$ cat src/rtl/audio_sample_fifo_if.sv
// Host/transceiver-side bundle for the audio sample FIFO: playback push, DAC
// request/sample, ADC capture, record pop, levels and sticky status.
interface audio_sample_fifo_if #(
   parameter int WIDTH = 32,
   parameter int DEPTH = 16
);
   localparam int AW = $clog2(DEPTH);

   logic [WIDTH-1:0] play_data;
   logic             play_valid;
   logic             play_ready;
   logic             dacdat_req;
   logic [WIDTH-1:0] dacdat_in;
   logic [WIDTH-1:0] adcdat_out;
   logic             adcdat_vld;
   logic [WIDTH-1:0] rec_data;
   logic             rec_valid;
   logic             rec_ready;
   logic [AW:0]      play_level;
   logic [AW:0]      rec_level;
   logic             play_underrun;
   logic             rec_overflow;
   logic             clr_status;

   modport slave (
      input  play_data, play_valid, dacdat_req, adcdat_out, adcdat_vld,
             rec_ready, clr_status,
      output play_ready, dacdat_in, rec_data, rec_valid, play_level,
             rec_level, play_underrun, rec_overflow
   );

   modport master (
      output play_data, play_valid, dacdat_req, adcdat_out, adcdat_vld,
             rec_ready, clr_status,
      input  play_ready, dacdat_in, rec_data, rec_valid, play_level,
             rec_level, play_underrun, rec_overflow
   );
endinterface

$ cat src/rtl/audio_sample_fifo.sv
// Dual audio sample FIFO: a playback FIFO feeding the DAC on request and a
// first-word-fall-through record FIFO collecting ADC samples for the host.
module audio_sample_fifo #(
   parameter int WIDTH         = 32,
   parameter int DEPTH         = 16,
   parameter int UNDERRUN_HOLD = 0
) (
   input logic                clk,
   input logic                rst,
   audio_sample_fifo_if.slave bus
);
   localparam int          AW         = $clog2(DEPTH);
   localparam logic [AW:0] FULL_LEVEL = (AW + 1)'(DEPTH);

   // ---------------- playback path ----------------
   logic [WIDTH-1:0] play_mem [DEPTH];
   logic [AW:0]      play_wr_ptr_reg, play_wr_ptr_next;
   logic [AW:0]      play_rd_ptr_reg, play_rd_ptr_next;
   logic [AW:0]      play_level_reg, play_level_next;
   logic             play_ready_reg;
   logic             play_underrun_reg, play_underrun_next;
   logic [WIDTH-1:0] dacdat_reg;
   logic [WIDTH-1:0] underrun_fill;
   logic             play_push, play_pop, play_empty_req;
   logic [AW-1:0]    play_wr_addr, play_rd_addr;

   always_comb begin
      play_push          = bus.play_valid && play_ready_reg;
      play_pop           = bus.dacdat_req && (play_level_reg != '0);
      play_empty_req     = bus.dacdat_req && (play_level_reg == '0);
      play_wr_addr       = play_wr_ptr_reg[AW-1:0];
      play_rd_addr       = play_rd_ptr_reg[AW-1:0];
      play_wr_ptr_next   = play_wr_ptr_reg + (AW + 1)'(play_push);
      play_rd_ptr_next   = play_rd_ptr_reg + (AW + 1)'(play_pop);
      play_level_next    = play_wr_ptr_next - play_rd_ptr_next;
      play_underrun_next = play_empty_req || (play_underrun_reg && !bus.clr_status);
   end

   // Sample presented to the DAC when a request finds the FIFO empty.
   generate
      if (UNDERRUN_HOLD != 0) begin : g_underrun_hold
         assign underrun_fill = dacdat_reg;
      end else begin : g_underrun_zero
         assign underrun_fill = '0;
      end
   endgenerate

   always_ff @(posedge clk) begin
      if (rst) begin
         play_wr_ptr_reg   <= '0;
         play_rd_ptr_reg   <= '0;
         play_level_reg    <= '0;
         play_ready_reg    <= 1'b1;
         play_underrun_reg <= 1'b0;
      end else begin
         play_wr_ptr_reg   <= play_wr_ptr_next;
         play_rd_ptr_reg   <= play_rd_ptr_next;
         play_level_reg    <= play_level_next;
         play_ready_reg    <= (play_level_next != FULL_LEVEL);
         play_underrun_reg <= play_underrun_next;
      end
   end

   always_ff @(posedge clk) begin
      if (play_push && !rst) begin
         play_mem[play_wr_addr] <= bus.play_data;
      end
   end

   // Registered read port doubles as the DAC output holding register.
   always_ff @(posedge clk) begin
      if (rst) begin
         dacdat_reg <= '0;
      end else if (play_pop) begin
         dacdat_reg <= play_mem[play_rd_addr];
      end else if (play_empty_req) begin
         dacdat_reg <= underrun_fill;
      end
   end

   // ---------------- record path ----------------
   logic [WIDTH-1:0] rec_mem [DEPTH];
   logic [AW:0]      rec_wr_ptr_reg, rec_wr_ptr_next;
   logic [AW:0]      rec_rd_ptr_reg, rec_rd_ptr_next;
   logic [AW:0]      rec_level_reg, rec_level_next;
   logic             rec_valid_reg;
   logic             rec_overflow_reg, rec_overflow_next;
   logic [WIDTH-1:0] rec_head_reg;
   logic             rec_push, rec_pop, rec_drop, rec_bypass;
   logic [AW-1:0]    rec_wr_addr, rec_rd_addr_next;

   always_comb begin
      rec_pop           = rec_valid_reg && bus.rec_ready;
      rec_push          = bus.adcdat_vld && ((rec_level_reg != FULL_LEVEL) || rec_pop);
      rec_drop          = bus.adcdat_vld && !rec_push;
      rec_wr_addr       = rec_wr_ptr_reg[AW-1:0];
      rec_wr_ptr_next   = rec_wr_ptr_reg + (AW + 1)'(rec_push);
      rec_rd_ptr_next   = rec_rd_ptr_reg + (AW + 1)'(rec_pop);
      rec_rd_addr_next  = rec_rd_ptr_next[AW-1:0];
      rec_level_next    = rec_wr_ptr_next - rec_rd_ptr_next;
      // The new head is being written this very edge, so it is not yet in RAM.
      rec_bypass        = rec_push && (rec_wr_addr == rec_rd_addr_next);
      rec_overflow_next = rec_drop || (rec_overflow_reg && !bus.clr_status);
   end

   always_ff @(posedge clk) begin
      if (rst) begin
         rec_wr_ptr_reg   <= '0;
         rec_rd_ptr_reg   <= '0;
         rec_level_reg    <= '0;
         rec_valid_reg    <= 1'b0;
         rec_overflow_reg <= 1'b0;
      end else begin
         rec_wr_ptr_reg   <= rec_wr_ptr_next;
         rec_rd_ptr_reg   <= rec_rd_ptr_next;
         rec_level_reg    <= rec_level_next;
         rec_valid_reg    <= (rec_level_next != '0);
         rec_overflow_reg <= rec_overflow_next;
      end
   end

   always_ff @(posedge clk) begin
      if (rec_push && !rst) begin
         rec_mem[rec_wr_addr] <= bus.adcdat_out;
      end
   end

   // Look-ahead read of the next head keeps rec_data fall-through with a
   // registered RAM read port.
   always_ff @(posedge clk) begin
      if (rec_bypass) begin
         rec_head_reg <= bus.adcdat_out;
      end else begin
         rec_head_reg <= rec_mem[rec_rd_addr_next];
      end
   end

   // ---------------- outputs ----------------
   assign bus.play_ready    = play_ready_reg;
   assign bus.dacdat_in     = dacdat_reg;
   assign bus.play_level    = play_level_reg;
   assign bus.play_underrun = play_underrun_reg;
   assign bus.rec_data      = rec_head_reg;
   assign bus.rec_valid     = rec_valid_reg;
   assign bus.rec_level     = rec_level_reg;
   assign bus.rec_overflow  = rec_overflow_reg;
endmodule

$ cat src/flat_wrapper.sv
// flat-port wrapper written by rule: the top's interface ports become plain ports
module audio_sample_fifo_flat 
#(
   parameter int WIDTH         = 32,
   parameter int DEPTH         = 16,
   parameter int UNDERRUN_HOLD = 0
)
  (clk, rst, bus_play_data, bus_play_valid, bus_dacdat_req, bus_adcdat_out, bus_adcdat_vld, bus_rec_ready, bus_clr_status, bus_play_ready, bus_dacdat_in, bus_rec_data, bus_rec_valid, bus_play_level, bus_rec_level, bus_play_underrun, bus_rec_overflow);
  audio_sample_fifo_if #(.WIDTH(WIDTH), .DEPTH(DEPTH)) bus_i ();
  input logic clk;
  input logic rst;
  input wire logic [$bits(bus_i.play_data)-1:0] bus_play_data;
  input wire logic [$bits(bus_i.play_valid)-1:0] bus_play_valid;
  input wire logic [$bits(bus_i.dacdat_req)-1:0] bus_dacdat_req;
  input wire logic [$bits(bus_i.adcdat_out)-1:0] bus_adcdat_out;
  input wire logic [$bits(bus_i.adcdat_vld)-1:0] bus_adcdat_vld;
  input wire logic [$bits(bus_i.rec_ready)-1:0] bus_rec_ready;
  input wire logic [$bits(bus_i.clr_status)-1:0] bus_clr_status;
  output wire logic [$bits(bus_i.play_ready)-1:0] bus_play_ready;
  output wire logic [$bits(bus_i.dacdat_in)-1:0] bus_dacdat_in;
  output wire logic [$bits(bus_i.rec_data)-1:0] bus_rec_data;
  output wire logic [$bits(bus_i.rec_valid)-1:0] bus_rec_valid;
  output wire logic [$bits(bus_i.play_level)-1:0] bus_play_level;
  output wire logic [$bits(bus_i.rec_level)-1:0] bus_rec_level;
  output wire logic [$bits(bus_i.play_underrun)-1:0] bus_play_underrun;
  output wire logic [$bits(bus_i.rec_overflow)-1:0] bus_rec_overflow;
  assign bus_i.play_data = bus_play_data;
  assign bus_i.play_valid = bus_play_valid;
  assign bus_i.dacdat_req = bus_dacdat_req;
  assign bus_i.adcdat_out = bus_adcdat_out;
  assign bus_i.adcdat_vld = bus_adcdat_vld;
  assign bus_i.rec_ready = bus_rec_ready;
  assign bus_i.clr_status = bus_clr_status;
  assign bus_play_ready = bus_i.play_ready;
  assign bus_dacdat_in = bus_i.dacdat_in;
  assign bus_rec_data = bus_i.rec_data;
  assign bus_rec_valid = bus_i.rec_valid;
  assign bus_play_level = bus_i.play_level;
  assign bus_rec_level = bus_i.rec_level;
  assign bus_play_underrun = bus_i.play_underrun;
  assign bus_rec_overflow = bus_i.rec_overflow;
  audio_sample_fifo #(.WIDTH(WIDTH), .DEPTH(DEPTH), .UNDERRUN_HOLD(UNDERRUN_HOLD)) u_core (.clk(clk), .rst(rst), .bus(bus_i));
endmodule
$ cat config.mk
export PLATFORM = ihp-sg13g2
export DESIGN_NAME = audio_sample_fifo_flat
export DESIGN_NICKNAME = d
export VERILOG_FILES = /design/src/rtl/audio_sample_fifo_if.sv /design/src/rtl/audio_sample_fifo.sv /design/src/flat_wrapper.sv
export SDC_FILE = /design/constraint.sdc
export NUM_CORES = 1
export LEC_CHECK = 0
export ABC_AREA = 1
export BUFFER_PORTS_ARGS = -buffer_cell sg13g2_buf_2
export CELL_PAD_IN_SITES_DETAIL_PLACEMENT = 0
export CELL_PAD_IN_SITES_GLOBAL_PLACEMENT = 2
export CORE_ASPECT_RATIO = 1.25
export CORE_MARGIN = 20
export CORE_UTILIZATION = 42
export DETAILED_ROUTE_END_ITERATION = 16
export PLACE_DENSITY_LB_ADDON = 0.1
export SLEW_MARGIN = 20
export SYNTH_ARGS = -nofsm -noshare
export SYNTH_HDL_FRONTEND = slang
export SYNTH_SLANG_ARGS = --single-unit
$ cat constraint.sdc
create_clock -name clk -period 1.45 [get_ports clk]
set_input_delay 0.0725 -clock clk [delete_from_list [all_inputs] [get_ports clk]]
set_output_delay 0.0725 -clock clk [all_outputs]
set_load 0.02 [all_outputs]
$ cat ihp-sg13g2_excerpts/config.mk
# Excerpt of ihp-sg13g2/config.mk
# A value set with ?= is a default, which the design's own settings replace.
export DONT_USE_CELLS += \
sg13g2_lgcp_1 \
sg13g2_sighold \
sg13g2_slgcp_1 \
sg13g2_dfrbp_2
export CORE_MARGIN ?= 17.5
export PLACE_DENSITY ?= 0.65
export MIN_ROUTING_LAYER    ?= Metal2
export MAX_ROUTING_LAYER    ?= Metal5
$ cat ihp-sg13g2_excerpts/tech.lef
# Excerpt of ihp-sg13g2/lef/sg13g2_tech.lef
LAYER Metal1
  TYPE ROUTING ;
  DIRECTION HORIZONTAL ;
  PITCH 0.42 ;
  WIDTH 0.16 ;
END Metal1
LAYER Metal2
  TYPE ROUTING ;
  DIRECTION VERTICAL ;
  PITCH 0.48 ;
  WIDTH 0.20 ;
END Metal2
LAYER Metal3
  TYPE ROUTING ;
  DIRECTION HORIZONTAL ;
  PITCH 0.42 ;
  WIDTH 0.20 ;
END Metal3
LAYER Metal4
  TYPE ROUTING ;
  DIRECTION VERTICAL ;
  PITCH 0.48 ;
  WIDTH 0.20 ;
END Metal4
LAYER Metal5
  TYPE ROUTING ;
  DIRECTION HORIZONTAL ;
  PITCH 0.42 ;
  WIDTH 0.20 ;
END Metal5
# Excerpt of ihp-sg13g2/lef/sg13g2_stdcell.lef
SITE CoreSite
  CLASS CORE ;
  SIZE 0.48 BY 3.78 ;
END CoreSite
$ cat ihp-sg13g2_excerpts/setRC.tcl
# Excerpt of ihp-sg13g2/setRC.tcl
# kohm/um and pF/um, for estimates until the routed wires are extracted.
set_layer_rc -layer Metal2 -resistance 2.53519E-03 -capacitance 1.69121E-04
set_layer_rc -layer Metal3 -resistance 1.54329E-03 -capacitance 1.82832E-04
set_layer_rc -layer Metal4 -resistance 6.31424E-04 -capacitance 1.66454E-04
set_layer_rc -layer Metal5 -resistance 6.84051E-04 -capacitance 8.57431E-05
set_wire_rc -signal -resistance 2.07259E-03 -capacitance 1.73072E-04
set_wire_rc -clock -resistance 2.48603E-03 -capacitance 1.44812E-04
$ cat ihp-sg13g2_excerpts/cells.lib
/* Parts of the Liberty data used for synthesis and timing (excerpt, values as in the source). It
   holds, for a selection of cell families, the type with the most instances after synthesis (run
   1). Some cells of the worst setup path after layout (run 1) are included. Some of that path's
   arcs have their delay table, with only the index points near the path's slews and loads. Where
   several tables fit an arc's edges, the slowest sets its delay; tables that set no delay on this
   path are left out. Other cells, attributes and tables are omitted. */
/* ihp-sg13g2/lib/sg13g2_stdcell_typ_1p20V_25C.lib */
library (sg13g2_stdcell_typ_1p20V_25C) {
  delay_model : table_lookup;
  capacitive_load_unit (1,pf);
  leakage_power_unit : "1pW";
  time_unit : "1ns";
  voltage_unit : "1V";
  nom_temperature : 25;
  nom_voltage : 1.2;
  operating_conditions (sg13g2_stdcell_typ_1p20V_25C) {
    process : 1;
    temperature : 25;
    voltage : 1.2;
  }
  lu_table_template (TIMING_DELAY_7x7ds1) {
    variable_1 : input_net_transition;
    variable_2 : total_output_net_capacitance;
  }
  cell (sg13g2_a22oi_1) {
    area : 10.8486;
    pin (Y) {
      direction : "output";
      function : "!((A1*A2)+(B1*B2))";
      timing () {
        related_pin : "B2";
        timing_sense : negative_unate;
        timing_type : combinational;
        when : "(A1 * !A2)";
        cell_rise (TIMING_DELAY_7x7ds1) {
          index_1 ("0.0186, 0.0966");
          index_2 ("0.001, 0.0234, 0.039");
          values ( \
            "0.0488768, 0.181292, 0.271338", \
            "0.0767183, 0.216653, 0.307048" \
          );
        }
      }
    }
    pin (A1) {
      direction : "input";
      capacitance : 0.00310361;
      rise_capacitance : 0.00308057;
      fall_capacitance : 0.00312665;
    }
    pin (A2) {
      direction : "input";
      capacitance : 0.00309569;
      rise_capacitance : 0.00314706;
      fall_capacitance : 0.00304433;
    }
    pin (B1) {
      direction : "input";
      capacitance : 0.00303787;
      rise_capacitance : 0.00317505;
      fall_capacitance : 0.0029007;
    }
    pin (B2) {
      direction : "input";
      capacitance : 0.00301539;
      rise_capacitance : 0.00307879;
      fall_capacitance : 0.002952;
    }
  }
  cell (sg13g2_buf_16) {
    area : 45.36;
    pin (X) {
      direction : "output";
      function : "A";
      timing () {
        related_pin : "A";
        timing_sense : positive_unate;
        timing_type : combinational;
        cell_rise (TIMING_DELAY_7x7ds1) {
          index_1 ("0.0186, 0.0966");
          index_2 ("0.001, 0.3744");
          values ( \
            "0.0559696, 0.129942", \
            "0.09361, 0.168776" \
          );
        }
      }
    }
    pin (A) {
      direction : "input";
      capacitance : 0.0170499;
      rise_capacitance : 0.0173358;
      fall_capacitance : 0.016764;
    }
  }
  cell (sg13g2_dfrbpq_1) {
    area : 48.9888;
    cell_leakage_power : 510.516;
    pin (Q) {
      direction : "output";
      function : "IQ";
    }
    pin (CLK) {
      direction : "input";
      capacitance : 0.00276968;
      rise_capacitance : 0.00296935;
      fall_capacitance : 0.00253673;
    }
    pin (D) {
      direction : "input";
      capacitance : 0.00141962;
      rise_capacitance : 0.00140953;
      fall_capacitance : 0.00142972;
    }
    pin (RESET_B) {
      direction : "input";
      capacitance : 0.00508666;
      rise_capacitance : 0.00509659;
      fall_capacitance : 0.00507838;
    }
    ff (IQ,IQN) {
      clear : "RESET_B'";
      clocked_on : "CLK";
      next_state : "D";
    }
  }
  cell (sg13g2_dfrbpq_2) {
    area : 50.8032;
    pin (Q) {
      direction : "output";
      function : "IQ";
      timing () {
        related_pin : "CLK";
        timing_sense : non_unate;
        timing_type : rising_edge;
        cell_rise (TIMING_DELAY_7x7ds1) {
          index_1 ("0.0186, 0.0966");
          index_2 ("0.001, 0.0468");
          values ( \
            "0.167479, 0.239245", \
            "0.205028, 0.276785" \
          );
        }
      }
    }
    pin (CLK) {
      direction : "input";
      capacitance : 0.00277906;
      rise_capacitance : 0.00297907;
      fall_capacitance : 0.00254571;
    }
    pin (D) {
      direction : "input";
      capacitance : 0.00142328;
      rise_capacitance : 0.00141333;
      fall_capacitance : 0.00143324;
    }
    pin (RESET_B) {
      direction : "input";
      capacitance : 0.00513072;
      rise_capacitance : 0.00514108;
      fall_capacitance : 0.00512209;
    }
    ff (IQ,IQN) {
      clear : "RESET_B'";
      clocked_on : "CLK";
      next_state : "D";
    }
  }
  cell (sg13g2_inv_4) {
    area : 10.8864;
    pin (Y) {
      direction : "output";
      function : "!(A)";
      timing () {
        related_pin : "A";
        timing_sense : negative_unate;
        timing_type : combinational;
        cell_rise (TIMING_DELAY_7x7ds1) {
          index_1 ("0.0186, 0.0966, 0.174");
          index_2 ("0.001, 0.0936");
          values ( \
            "0.01671, 0.0844096", \
            "0.031066, 0.126824", \
            "0.0379709, 0.16034" \
          );
        }
      }
    }
    pin (A) {
      direction : "input";
      capacitance : 0.0112211;
      rise_capacitance : 0.0114223;
      fall_capacitance : 0.0110198;
    }
  }
  cell (sg13g2_nand2_1) {
    area : 7.2576;
    cell_leakage_power : 81.2456;
    pin (Y) {
      direction : "output";
      function : "!(A*B)";
    }
    pin (A) {
      direction : "input";
      capacitance : 0.00288593;
      rise_capacitance : 0.00292764;
      fall_capacitance : 0.00284422;
    }
    pin (B) {
      direction : "input";
      capacitance : 0.00297812;
      rise_capacitance : 0.00309603;
      fall_capacitance : 0.0028602;
    }
  }
  cell (sg13g2_nand3_1) {
    area : 9.072;
    pin (Y) {
      direction : "output";
      function : "!(A*B*C)";
      timing () {
        related_pin : "C";
        timing_sense : negative_unate;
        timing_type : combinational;
        cell_fall (TIMING_DELAY_7x7ds1) {
          index_1 ("0.0186, 0.0966");
          index_2 ("0.001, 0.0234");
          values ( \
            "0.0571511, 0.192513", \
            "0.0828929, 0.223763" \
          );
        }
      }
    }
    pin (A) {
      direction : "input";
      capacitance : 0.00287977;
      rise_capacitance : 0.00291574;
      fall_capacitance : 0.0028438;
    }
    pin (B) {
      direction : "input";
      capacitance : 0.00300949;
      rise_capacitance : 0.00311491;
      fall_capacitance : 0.00290407;
    }
    pin (C) {
      direction : "input";
      capacitance : 0.00297917;
      rise_capacitance : 0.00310025;
      fall_capacitance : 0.00285809;
    }
  }
  cell (sg13g2_nor2_2) {
    area : 10.8864;
    pin (Y) {
      direction : "output";
      function : "!(A+B)";
      timing () {
        related_pin : "B";
        timing_sense : negative_unate;
        timing_type : combinational;
        cell_rise (TIMING_DELAY_7x7ds1) {
          index_1 ("0.0186, 0.0966, 0.174");
          index_2 ("0.001, 0.0234");
          values ( \
            "0.0310609, 0.0993172", \
            "0.0515849, 0.133242", \
            "0.062146, 0.161613" \
          );
        }
      }
    }
    pin (A) {
      direction : "input";
      capacitance : 0.00580332;
      rise_capacitance : 0.0057576;
      fall_capacitance : 0.00584904;
    }
    pin (B) {
      direction : "input";
      capacitance : 0.00560432;
      rise_capacitance : 0.00575112;
      fall_capacitance : 0.00545751;
    }
  }
  cell (sg13g2_o21ai_1) {
    area : 9.072;
    cell_leakage_power : 126.64;
    pin (Y) {
      direction : "output";
      function : "!((A1+A2)*B1)";
    }
    pin (A1) {
      direction : "input";
      capacitance : 0.00337155;
      rise_capacitance : 0.00346418;
      fall_capacitance : 0.00327892;
    }
    pin (A2) {
      direction : "input";
      capacitance : 0.0033406;
      rise_capacitance : 0.00352754;
      fall_capacitance : 0.00315366;
    }
    pin (B1) {
      direction : "input";
      capacitance : 0.00320963;
      rise_capacitance : 0.00329962;
      fall_capacitance : 0.00311964;
    }
  }
  cell (sg13g2_xnor2_1) {
    area : 14.5152;
    pin (Y) {
      direction : "output";
      function : "!(A^B)";
      timing () {
        related_pin : "B";
        timing_sense : non_unate;
        timing_type : combinational;
        cell_fall (TIMING_DELAY_7x7ds1) {
          index_1 ("0.0186, 0.0966");
          index_2 ("0.001, 0.0234");
          values ( \
            "0.0417193, 0.137047", \
            "0.0675306, 0.173567" \
          );
        }
      }
    }
    pin (A) {
      direction : "input";
      capacitance : 0.00562179;
      rise_capacitance : 0.00565498;
      fall_capacitance : 0.0055886;
    }
    pin (B) {
      direction : "input";
      capacitance : 0.00508831;
      rise_capacitance : 0.00510961;
      fall_capacitance : 0.00506701;
    }
  }
}
# Word level (Yosys, flattened, before mapping)
# Memories as Yosys holds them, arrays and structs flattened. A register that Yosys moved wholly into a read port is not among the register bits.
# Cells that the tools add are included.
[totals]
memories = 2
output_inout_bits = 78
ramBits = 1024
in_bits = 71
ff_bits = 98
[classes]
reduce_logical = 21
eq_ne = 3
n_mux = 8
add_sub_neg = 6
[memory_table]
columns = ["memory", "depth", "word_bits", "rd", "rd_clocked_by_memory_dff", "wr", "line_no", "rtl"]
rows = [
  ["u_core.play_mem", 16, 32, 1, 1, 1, "audio_sample_fifo.sv:16", "logic [WIDTH-1:0] play_mem [DEPTH];"],
  ["u_core.rec_mem", 16, 32, 1, 0, 1, "audio_sample_fifo.sv:82", "logic [WIDTH-1:0] rec_mem [DEPTH];"],
]
[ops]
columns = ["cell", "count"]
rows = [
  ["$mux W32", 3],
  ["$add A5 B1 Y5", 4],
  ["$logic_and A1 B1 Y1", 11],
  ["$ne A5 B5 Y1 const B", 2],
  ["$reduce_bool A5 Y1", 2],
  ["$sub A5 B5 Y5", 2],
  ["$logic_not A5 Y1", 1],
  ["$eq A4 B4 Y1", 1],
  ["$mux W1", 4],
  ["$mux W4", 1],
  ["$logic_not A1 Y1", 3],
  ["$logic_or A1 B1 Y1", 3],
  ["$reduce_bool A2 Y1", 1],
]

# Logic depth before layout (Yosys ltp)
# Gate-level depths: netlist (run 1).
[depth]
ltp_word = 6
depth_mapped = 18
depth_no_buf = 16

# Worst setup path after synthesis (run 1)
# Ideal clock, no wire load.
[synth_path]
path_type = "register -> register"
start = "reg u_core.rec_valid_reg (netlist: u_core.bus.rec_valid)"
end = "reg u_core.rec_head_reg[30] (netlist: u_core.bus.rec_data[30])"
setup_time_ns = 0.128
path_slack_ns = 0.020
stages_incl_launch_ff = 15
arrival_ns = 1.302
period_less_slack_ns = 1.430
cell_sequence = "dfrbpq_1 > nand2_2 > nor2_2 > nand2_2 > nand2b_1 > nand2_1 > buf_8 > xnor2_1 > nor4_1 > nand2_2 > inv_4 > buf_8 > buf_16 > a21oi_1 > a22oi_1"
[synth_between]
elab_chain_cells = 5
[synth_rtl]
columns = ["item", "line_no", "rtl"]
rows = [
  ["start, declared", "audio_sample_fifo.sv:86", "logic rec_valid_reg;"],
  ["start signal, assigned", "audio_sample_fifo.sv:117", "rec_valid_reg <= (rec_level_next != '0);"],
  ["$logic_and A1 B1 Y1 (*)", "audio_sample_fifo.sv:93", "rec_pop = rec_valid_reg && bus.rec_ready;"],
  ["parallel branches: the longest is 3 deep, another holds $mem_v2 Z16 W32", "-", ""],
  ["$mux W32 (*)", "audio_sample_fifo.sv:131", "if (rec_bypass) begin"],
  ["end signal, assigned", "audio_sample_fifo.sv:132", "rec_head_reg <= bus.adcdat_out;"],
  ["end signal, assigned", "audio_sample_fifo.sv:134", "rec_head_reg <= rec_mem[rec_rd_addr_next];"],
  ["end, declared", "audio_sample_fifo.sv:88", "logic [WIDTH-1:0] rec_head_reg;"],
]
# Mark *: on every way between the ends.
# A chain may end at the register's enable or synchronous reset.

# Worst setup path after layout (run 1)
[layout_path]
start = "reg u_core.rec_valid_reg (netlist: u_core.bus.rec_valid)"
end = "reg u_core.rec_head_reg[22] (netlist: u_core.bus.rec_data[22])"
# The elaborated chain is that of the path after synthesis.

# The excerpt's cells in the synthesized netlist (run 1)
[synth_cell_usage]
columns = ["lib_cell", "count", "total_area_um2"]
rows = [
  ["o21ai_1", 1314, 11920.6],
  ["nand2_1", 1219, 8847.0],
  ["dfrbpq_1", 1122, 54965.4],
  ["nand3_1", 561, 5089.4],
  ["a22oi_1", 32, 347.2],
  ["xnor2_1", 16, 232.2],
  ["buf_16", 5, 226.8],
  ["nor2_2", 5, 54.4],
  ["inv_4", 3, 32.7],
  ["other types (22)", 1781, 15246.4],
  ["total", 6058, 96962.1],
]

# Worst setup path after layout (run 1), arc by arc
# With extracted wires. A load is pins plus wire; the timer also models wire resistance, so a delay can differ from the table's value at that load.
[layout_path_start]
path_type = "register -> register"
launch_clock_arrival_ns = 0.4256
[layout_path_arcs]
columns = ["lib_cell", "arc", "edge_in_out", "input_wire_delay_ns", "input_slew_ns", "load_cap_pF", "cell_delay_ns"]
rows = [
  ["dfrbpq_2", "CLK->Q", "rise->rise", 0.0000, 0.0247, 0.0095, 0.1837],
  ["nand2_2", "A->Y", "rise->fall", 0.0001, 0.0338, 0.0150, 0.0636],
  ["nor2_2", "B->Y", "fall->rise", 0.0003, 0.0574, 0.0142, 0.0854],
  ["nand3_1", "C->Y", "rise->fall", 0.0001, 0.0788, 0.0157, 0.1684],
  ["nand2_2", "A->Y", "fall->rise", 0.0001, 0.1511, 0.0280, 0.1088],
  ["buf_1", "A->X", "rise->rise", 0.0001, 0.0898, 0.0100, 0.1065],
  ["xnor2_1", "B->Y", "rise->fall", 0.0002, 0.0508, 0.0135, 0.1080],
  ["nor4_2", "D->Y", "fall->rise", 0.0003, 0.1040, 0.0083, 0.1330],
  ["nand2_2", "B->Y", "rise->fall", 0.0001, 0.1358, 0.0192, 0.1125],
  ["inv_4", "A->Y", "fall->rise", 0.0003, 0.0781, 0.0699, 0.0926],
  ["buf_8", "A->X", "rise->rise", 0.0020, 0.0885, 0.0423, 0.1060],
  ["buf_16", "A->X", "rise->rise", 0.0002, 0.0359, 0.0470, 0.0732],
  ["a21oi_2", "B1->Y", "rise->fall", 0.0014, 0.0258, 0.0064, 0.0285],
  ["a22oi_1", "B2->Y", "fall->rise", 0.0001, 0.0449, 0.0094, 0.1087],
]
[layout_capture]
arrival_ns = 1.9103
t_required_ns = 1.7332
path_slack_ns = -0.1771

==> flow_summary.json, run 1 <==
{
  "timing.max_cap.violations": 0,
  "crit_top_cell": "nand2_2",
  "final_antenna_net_count": 0,
  "synthTopCellsByArea": "dfrbpq_1 57%, o21ai_1 12%, nand2_1 9.1%, nand3_1 5.2%, a21oi_1 3.6%",
  "floorplan.die.height_um": 577,
  "hold-worst-slack_ns": 0.147,
  "fin_nets": 8297,
  "core.rowCount": 141,
  "clkLatencyLatePin_ns": 0.43,
  "crit_path_end_kind": "flip-flop",
  "peakVddDrop_uv": 35000,
  "drt-pass1-iter-count": 5,
  "clk_pin_slew_ns": 0.03,
  "outcome": "complete, but fails checks",
  "p_per_area_nw_per_um2": 743,
  "synth_top_cell_area_share_pct": 56.7,
  "synthesis.area_um2": 97000,
  "period_minus_slack_ns": 1.63,
  "floorplan.initialDensity_pct": 42.3,
  "post-route-period-util_pct": 112,
  "seq_area_frac_synth_pct": 56.7,
  "commonest_register_cell_after_synthesis": "dfrbpq_1",
  "synth_top_cell_by_area": "dfrbpq_1",
  "drv_fanout": 3,
  "globalRoute.totalOverflow": 0,
  "worst-slew-pin-transition_ns": 0.316,
  "worst_r2r_path_depth": 13,
  "first_global_vias": 45900,
  "synth-warning-count": 1,
  "clock_tree.root_cell": "buf_16",
  "via_count": 46100,
  "timing_hold_violations_final": 0,
  "cts-htree-levels": 5,
  "timing.critical_path.required_ns": 1.73,
  "tritoncts_buffers": 190,
  "syn_inst": 6058,
  "layout_common_cells": "1,314 x o21ai_1, 1,141 x nand2_1, 1,122 x tiehi",
  "multi_input_comb_area_um2": 35400,
  "clock_sink_count": 1122,
  "distinct_cells_synth": 31,
  "grt_first_pass_wirelength_um": 339000,
  "number_of_cells_traversed_by_the_worst_hold_path": 6,
  "setup_ws_ns": -0.177,
  "critical_path.max_fanout": 5,
  "synth_seq_cells": 1122,
  "total_power_mw": 96.8,
  "final_routed_wire_length_divided_by_cell_count_um": 28.2,
  "worst_path_max_delay_cell": "dfrbpq_2",
  "maxClockFrequency_ghz": 0.615,
  "n_tap_cell": 0,
  "cp_data_arrival_time_ns": 1.91,
  "critical_path_type": "reg2reg",
  "io_buffer_count": 148,
  "seq_area_um2": 55000,
  "routed_via_density": 5.59,
  "most_common_cell_after_layout_fill_and_taps_aside": "o21ai_1",
  "worst_path_largest_cell_delay_ns": 0.18,
  "leakagePower_nw": 7080,
  "drc": 0,
  "worstSetupStartpointType": "flip-flop",
  "boundaryPins": 149,
  "drive_gt1_share_pct": 14.4,
  "core-area_um2": 229000,
  "finish.instance_area_um2": 130000,
  "detailedRoute.firstIterationViolations": 2120,
  "clock_path_buffers": 4,
  "dpl_cell_area_um2": 114000,
  "biggestRegsByFlops": "u_core.play_mem x512, u_core.rec_mem x512",
  "violations": "fanout limit, setup timing",
  "rsz0062_at_grt": "yes",
  "final.fill_count": 12400,
  "cell_by_cell_trace_of_the_critical_path": "nand2_2 -> nor2_2 -> nand3_1 -> nand2_2 -> buf_1 -> xnor2_1 -> nor4_2 -> nand2_2 -> inv_4 -> buf_8 -> buf_16 -> a21oi_2 -> a22oi_1",
  "horizontal_extent_of_the_die_um": 470,
  "cts_tree": "built",
  "fin_skew_ns": 0.0113,
  "avgSynthCellArea_um2": 16.0,
  "die-area_um2": 271000,
  "antenna_found_initial": 10,
  "globalRouteTotalUtil_pct": 10.7,
  "routed_wirelength_um": 232000,
  "final_hpwl_dp_um": 175000,
  "replace_congestion": 0.525,
  "grt_start_max_net_pins": 17,
  "min-delay-path-class": "in2reg",
  "slew-limit-headroom_pct": 87.4,
  "areaGrowthSynthToFinish_pct": 34.5,
  "final-max-slew-violation-count": 0,
  "finalSetupViolCount": 163
}
==> metrics by stage <==
step / worst slack (ns) / utilization (%) / instances / TNS [ns]
3_5_place_dp: -0.372 / 49.8 / 7870 / -25.87
6_report: -0.177 / 56.9 / 8240 / -8.31
5_1_grt: -0.293 / 56.9 / 8238 / -49.05
4_1_cts: -0.138 / 55.1 / 8181 / -2.85
2_1_floorplan: 0.0200 / - / 7179 / 0
3_3_place_gp: -0.199 / 49.8 / 7866 / -20.11
==> critical path, delay by kind of cell (launching register included) <==
| family | cells | cell delay, ns |
|---|---|---|
| compound gates | 2 | 0.14 |
| xor+xnor | 1 | 0.11 |
| buf+inv | 4 | 0.38 |
| flops | 1 | 0.18 |
| simple gates | 6 | 0.67 |
==> cell families after synthesis <==
logic type | share of synthesized area, %
and+or+nand+nor | 18.8
AOI/OAI and AO/OA | 16.8
DFF | 56.7
buffers and inverters | 7.37
xor gates and xnor gates | 0.329
other | 0.00748
==> cells in the mapped netlist (all sizes together), types with 8 or more instances <==
cell    instances
o21ai        1314
nand2        1239
dfrbpq       1122
nand3         561
buf           544
a21oi         389
inv           343
nand2b        316
nor2b          44
nor2           43
a21o           40
and2           35
a22oi          32
xnor2          16
nor3            8
==> routing by layer <==
layer / routed length, µm / part of all wire (%) / global-route usage [%] / vias up
Metal1: - / - / - / 24300
Metal2: 129000 / 56 / 27.1 / 21000
Metal3: 96900 / 42 / 16.6 / 744
Metal4: 6120 / 2.6 / 0.135 / 10
Metal5: 97 / 0.042 / 0 / -
==> cell type report <==
cell class / instances / area share, %
clock buffers: 204 / 7.10
diodes: 2 / 0.00835
tie cells: 1122 / 6.25
flip-flops and latches: 1122 / 42.2
multi-input cells: 4048 / 27.1
inverters: 343 / 1.48
repair buffers: 1399 / 15.9
==> final timing paths <==
path,start,end,slack [ns]
worst max register to register,u_core.bus.rec_valid,u_core.bus.rec_data[22],-0.18
worst max-delay path,u_core.bus.rec_valid,u_core.bus.rec_data[22],-0.18
worst min-delay path,bus_adcdat_vld,u_core.rec_wr_ptr_reg[1],0.15
worst min register to register,u_core.rec_mem[3][29],u_core.rec_mem[3][29],0.28
==> what timing repair did <==
action | in CTS | in global routing
pin swaps | 65 | 76
hold buffers | 69 | 0
setup endpoints to repair | 377 | 721
setup buffers | 42 | 64
resized for setup | 148 | 420
hold endpoints to repair | 450 | 0
==> power by group <==
group / internal, mW / switching [mW] / total (mW)
combinational: 7.43 / 9.19 / 16.6
clock: 20.5 / 10.0 / 30.5
sequential: 48.0 / 1.67 / 49.7
total: 75.9 / 20.9 / 96.8
Note: power is estimated with default switching activity, not from simulation.
==> run 2: changes to the inputs <==
--- a/config.mk
+++ b/config.mk
@@ -9,7 +9,7 @@
 export BUFFER_PORTS_ARGS = -buffer_cell sg13g2_buf_2
 export CELL_PAD_IN_SITES_DETAIL_PLACEMENT = 0
 export CELL_PAD_IN_SITES_GLOBAL_PLACEMENT = 2
-export CORE_ASPECT_RATIO = 1.25
+export CORE_ASPECT_RATIO = 1.2
 export CORE_MARGIN = 20
 export CORE_UTILIZATION = 42
 export DETAILED_ROUTE_END_ITERATION = 16
==> run 2 against run 1 <==
Against the previous run:
- the flow still finishes with violations (fanout limit, setup timing)
- cell count barely moved
- register-to-register slack improved by 0.05 ns
- wire length fell by 1.2%
- count of clock-buffer cells in the layout did not move
- cell area rose by 1.6%
- largest cell class unchanged
==> flow_summary.json, run 2 (synthesis results as in run 1) <==
{
  "outcome": "complete, but fails checks",
  "violations": "fanout limit, setup timing",
  "floorplan.die.height_um": 566,
  "worstSetupStartpointType": "flip-flop",
  "biggestRegsByFlops": "u_core.play_mem x512, u_core.rec_mem x512",
  "final-max-slew-violation-count": 0,
  "layout_common_cells": "1,314 x o21ai_1, 1,122 x tiehi, 1,119 x dfrbpq_1",
  "slew-limit-headroom_pct": 86.7,
  "tritoncts_buffers": 190,
  "fin_nets": 8300,
  "core-area_um2": 229000,
  "die-area_um2": 271000,
  "hold-worst-slack_ns": 0.191,
  "finish.instance_area_um2": 132000,
  "finalSetupViolCount": 249,
  "grt_start_max_net_pins": 17,
  "clock_tree.root_cell": "buf_16",
  "period_minus_slack_ns": 1.58,
  "replace_congestion": 0.521,
  "clock_path_buffers": 4,
  "drt-pass1-iter-count": 5,
  "dpl_cell_area_um2": 114000,
  "detailedRoute.firstIterationViolations": 1918,
  "n_tap_cell": 0,
  "boundaryPins": 149,
  "total_power_mw": 97.0,
  "routed_via_density": 5.55,
  "clk_pin_slew_ns": 0.02,
  "core.rowCount": 138,
  "dpl.cell_count": 7859,
  "final_routed_wire_length_divided_by_cell_count_um": 27.8,
  "fin_skew_ns": 0.0120,
  "worst-path-buf-inv": 6,
  "final_antenna_net_count": 0,
  "peakVddDrop_uv": 34500,
  "routed_wirelength_um": 229000,
  "timing_hold_violations_final": 0,
  "grt_first_pass_wirelength_um": 340000,
  "crit_family": "simple AND/OR/NAND/NOR gates",
  "timing.max_cap.violations": 0,
  "floorplan.initialDensity_pct": 42.4,
  "globalRouteTotalUtil_pct": 10.7,
  "min-delay-path-class": "in2reg",
  "cts_tree": "built",
  "cts-htree-levels": 5,
  "layoutNonFillerInstCount": 8244,
  "drv_fanout": 1,
  "drive_gt1_share_pct": 14.9,
  "post-route-period-util_pct": 109,
  "rsz0062_at_grt": "yes",
  "critical_path.max_fanout": 8,
  "horizontal_extent_of_the_die_um": 479,
  "io_buffer_count": 148,
  "globalRoute.totalOverflow": 0,
  "leakagePower_nw": 6990,
  "antenna_found_initial": 9,
  "worst_path_max_delay_cell": "dfrbpq_1",
  "clkLatencyLatePin_ns": 0.43,
  "worst_path_largest_cell_delay_ns": 0.18,
  "crit_path_end_kind": "flip-flop",
  "final_hpwl_dp_um": 173000,
  "clock_sink_count": 1122,
  "areaGrowthSynthToFinish_pct": 36.6,
  "cell_by_cell_trace_of_the_critical_path": "nand2_2 -> nor2_2 -> buf_1 -> inv_2 -> nand2b_1 -> nand2_2 -> buf_1 -> xnor2_1 -> nor4_2 -> nand2_2 -> inv_4 -> buf_16 -> buf_16 -> a21oi_2 -> a22oi_1",
  "crit_top_cell": "nand2_2",
  "maxClockFrequency_ghz": 0.633,
  "cp_data_arrival_time_ns": 1.87,
  "timing.critical_path.required_ns": 1.74,
  "critical_path_type": "reg2reg",
  "setup_ws_ns": -0.130,
  "drc": 0,
  "via_count": 45800,
  "first_global_vias": 46400,
  "p_per_area_nw_per_um2": 732,
  "worst-slew-pin-transition_ns": 0.334,
  "most_common_cell_after_layout_fill_and_taps_aside": "o21ai_1"
}
[run 2: cell types whose count changed in the layout (fill, tap and decap cells not counted), moves of 8 or more]
cell,delta
buf_2,-50
buf_4,-15
buf_8,+8
nand2_1,-33
nand2_2,+33
buf_1,+8
buf_16,+49
[run 2: routing by layer]
metal	vias up	wire, µm	global-route usage, %
Metal4	6	5580	0.202
Metal2	20800	127000	27.1
Metal5	-	52	0
Metal3	663	96400	16.6
Metal1	24300	-	-
[run 2: power breakdown]
group          internal [mW]  switching [mW]
sequential              48.0            1.72
combinational           7.63            9.17
clock                   20.5            9.98
total                   76.1            20.9
[run 2: repair_timing]
action | 4_1_cts | 5_1_grt
cloned | 0 | 0
hold buffers | 72 | 0
pin swaps | 101 | 35
hold endpoints to repair | 440 | 0
setup buffers | 73 | 44
resized for setup | 380 | 352
endpoints found under the setup margin | 440 | 652
[run 2: worst min-delay path: cells and delay by family]
kind | cells | cell delay, ns
compound gates | 1 | 0.04
simple gates | 1 | 0.03
buf+inv | 2 | 0.44
[run 2: metrics by stage]
step           setup WS (ns)  utilization, %  setup TNS, ns
5_1_grt               -0.297            57.9         -63.56
4_1_cts               -0.139            56.4          -9.66
3_3_place_gp          -0.244            49.8         -25.58
3_5_place_dp          -0.373            49.8         -30.87
2_1_floorplan         0.0200               -              0
6_report              -0.130            57.9         -10.27
[run 2: path summary, 6_finish.rpt]
| kind | from | end | slack [ns] | cells past startpoint |
|---|---|---|---|---|
| worst min register to register | u_core.rec_mem[1][31] | u_core.rec_mem[1][31] | 0.28 | 2 |
| worst max register to register | u_core.bus.rec_valid | u_core.bus.rec_data[18] | -0.13 | 15 |
| worst max-delay path | u_core.bus.rec_valid | u_core.bus.rec_data[18] | -0.13 | 15 |
| worst min-delay path | bus_adcdat_out[15] | u_core.rec_mem[15][15] | 0.19 | 4 |
[run 2: final cells by class]
type	instances	area (µm²)
flip-flops and latches	1122	55000
clock buffers	204	9250
fillers	12200	96200
inverters	343	1970
tie cells	1122	8140
repair buffers	1402	22500
multi-input cells	4048	35500
diodes	3	16.3
==> run 3: changes to the inputs <==
--- a/config.mk
+++ b/config.mk
@@ -14,6 +14,7 @@
 export CORE_UTILIZATION = 42
 export DETAILED_ROUTE_END_ITERATION = 16
 export PLACE_DENSITY_LB_ADDON = 0.1
+export SKIP_CTS_REPAIR_TIMING = 1
 export SLEW_MARGIN = 20
 export SYNTH_ARGS = -nofsm -noshare
 export SYNTH_HDL_FRONTEND = slang
==> run 3 against run 2 <==
Against the previous run:
- the run still ends with fanout limit, setup timing unresolved
- wire length decreased by 1.6%
- via count decreased by 0.94%
- sequential power about the same
- critical endpoint is now u_core.bus.rec_data[23]
- register-to-register slack got worse by 0.03 ns
- setup slack got worse by 0.033 ns
- cell count decreased by 1.2%
==> flow_summary.json, run 3 (synthesis results as in run 1) <==
{
  "final_antenna_net_count": 0,
  "cts-htree-levels": 5,
  "min-delay-path-class": "in2reg",
  "floorplan.initialDensity_pct": 42.4,
  "grt_first_pass_wirelength_um": 335000,
  "final_hpwl_dp_um": 173000,
  "finalSetupViolCount": 80,
  "drt-pass1-iter-count": 5,
  "utilization_pct": 54.8,
  "peakVddDrop_uv": 46500,
  "core.rowCount": 138,
  "via_count": 45300,
  "clock_sink_count": 1122,
  "post-route-period-util_pct": 111,
  "areaGrowthSynthToFinish_pct": 29.3,
  "clkLatencyLatePin_ns": 0.43,
  "routed_wirelength_um": 226000,
  "io_buffer_count": 148,
  "crit_path_end_kind": "flip-flop",
  "drv_fanout": 1,
  "horizontal_extent_of_the_die_um": 479,
  "leakagePower_nw": 7230,
  "wl_metal3_um": 96100,
  "clock_path_buffers": 4,
  "replace_congestion": 0.521,
  "rsz0062_at_grt": "yes",
  "worstSetupStartpointType": "flip-flop",
  "final.fill_count": 12700,
  "detailedRoute.firstIterationViolations": 1999,
  "multi_input_comb_area_um2": 34900,
  "final-max-slew-violation-count": 0,
  "tritoncts_buffers": 190,
  "most_common_cell_after_layout_fill_and_taps_aside": "o21ai_1",
  "antenna_found_initial": 9,
  "seq_area_um2": 55000,
  "routed_via_density": 5.57,
  "drive_gt1_share_pct": 11.8,
  "fin_skew_ns": 0.0121,
  "timing.setup.tns_ns": -5.08,
  "globalRoute.totalOverflow": 0,
  "critical_path.max_fanout": 8,
  "core-area_um2": 229000,
  "biggestRegsByFlops": "u_core.play_mem x512, u_core.rec_mem x512",
  "first_global_vias": 45700,
  "boundaryPins": 149,
  "hold-worst-slack_ns": 0.0545,
  "cts_tree": "built",
  "metal2_length_um": 124000,
  "critical_path_type": "reg2reg",
  "p_per_area_nw_per_um2": 765,
  "layout_common_cells": "1,314 x o21ai_1, 1,213 x nand2_1, 1,122 x dfrbpq_1, 1,122 x tiehi, 561 x nand3_1",
  "timing.max_cap.violations": 0,
  "placement.setup.worst_slack_ns": -0.373,
  "globalRouteTotalUtil_pct": 10.6,
  "timing.critical_path.required_ns": 1.75,
  "fin_nets": 8201,
  "slew-limit-headroom_pct": 87.8,
  "drc": 0,
  "floorplan.die.height_um": 566,
  "final_routed_wire_length_divided_by_cell_count_um": 27.7,
  "cp_data_arrival_time_ns": 1.91,
  "total_power_mw": 95.9,
  "worst-slew-pin-transition_ns": 0.305,
  "timing_hold_violations_final": 0,
  "violations": "fanout limit, setup timing",
  "maxClockFrequency_ghz": 0.620,
  "grt_start_max_net_pins": 17,
  "outcome": "complete, but fails checks",
  "dr_wl_metal4_um": 5280,
  "clock_tree.root_cell": "buf_16",
  "clk_pin_slew_ns": 0.03,
  "die-area_um2": 271000,
  "setup_ws_ns": -0.163,
  "period_minus_slack_ns": 1.61,
  "n_tap_cell": 0
}
-- run 3: changes by cell type in the layout (fill, tap and decap cells not counted), sizes merged --
| cell | change |
|---|---|
| buf | -93 |
| dlygate4sd3 | -6 |
-- run 3: worst max-delay path, cell delays in order (launching register included) --
cell and delay (ns):
dfrbpq_1 0.18, nand2_2 0.07, nor2_2 0.09, nand3_1 0.14, buf_1 0.11, nand2b_1 0.11
nand2_2 0.08, buf_8 0.09, xnor2_1 0.09, nand2_2 0.10, inv_4 0.09, buf_16 0.10
buf_4 0.11, a21oi_1 0.04, a22oi_1 0.07
-- run 3: per-stage QoR --
step | area (µm²) | std cells
2_1_floorplan | 105000 | 7179
3_3_place_gp | 114000 | 7855
3_5_place_dp | 114000 | 7859
4_1_cts | 123000 | 8063
5_1_grt | 125000 | 8145
6_report | 125000 | 8145
-- run 3: layer usage --
layer	track usage [%]	part of all wire [%]
Metal3	16.6	43
Metal4	0.254	2.3
Metal2	26.5	55
Metal5	0	0.043
-- run 3: power breakdown --
group	switching, mW	internal [mW]
logic	8.92	6.85
clock network	9.98	20.5
registers	1.69	48.0
-- run 3: final cells by class --
class                   count  area share, %
repair buffers           1303           12.9
multi-input cells        4048           27.8
flip-flops and latches   1122           43.8
diodes                      3         0.0130
inverters                 343           1.52
tie cells                1122           6.50
clock buffers             204           7.38
-- run 3: final timing paths --
| kind | start | endpoint | slack [ns] | depth (start not counted) |
|---|---|---|---|---|
| min reg2reg | u_core.rec_mem[1][31] | u_core.rec_mem[1][31] | 0.28 | 2 |
| min | rst | u_core.rec_wr_ptr_reg[2] | 0.05 | 3 |
| max reg2reg | u_core.bus.rec_valid | u_core.bus.rec_data[23] | -0.16 | 14 |
| max | u_core.bus.rec_valid | u_core.bus.rec_data[23] | -0.16 | 14 |
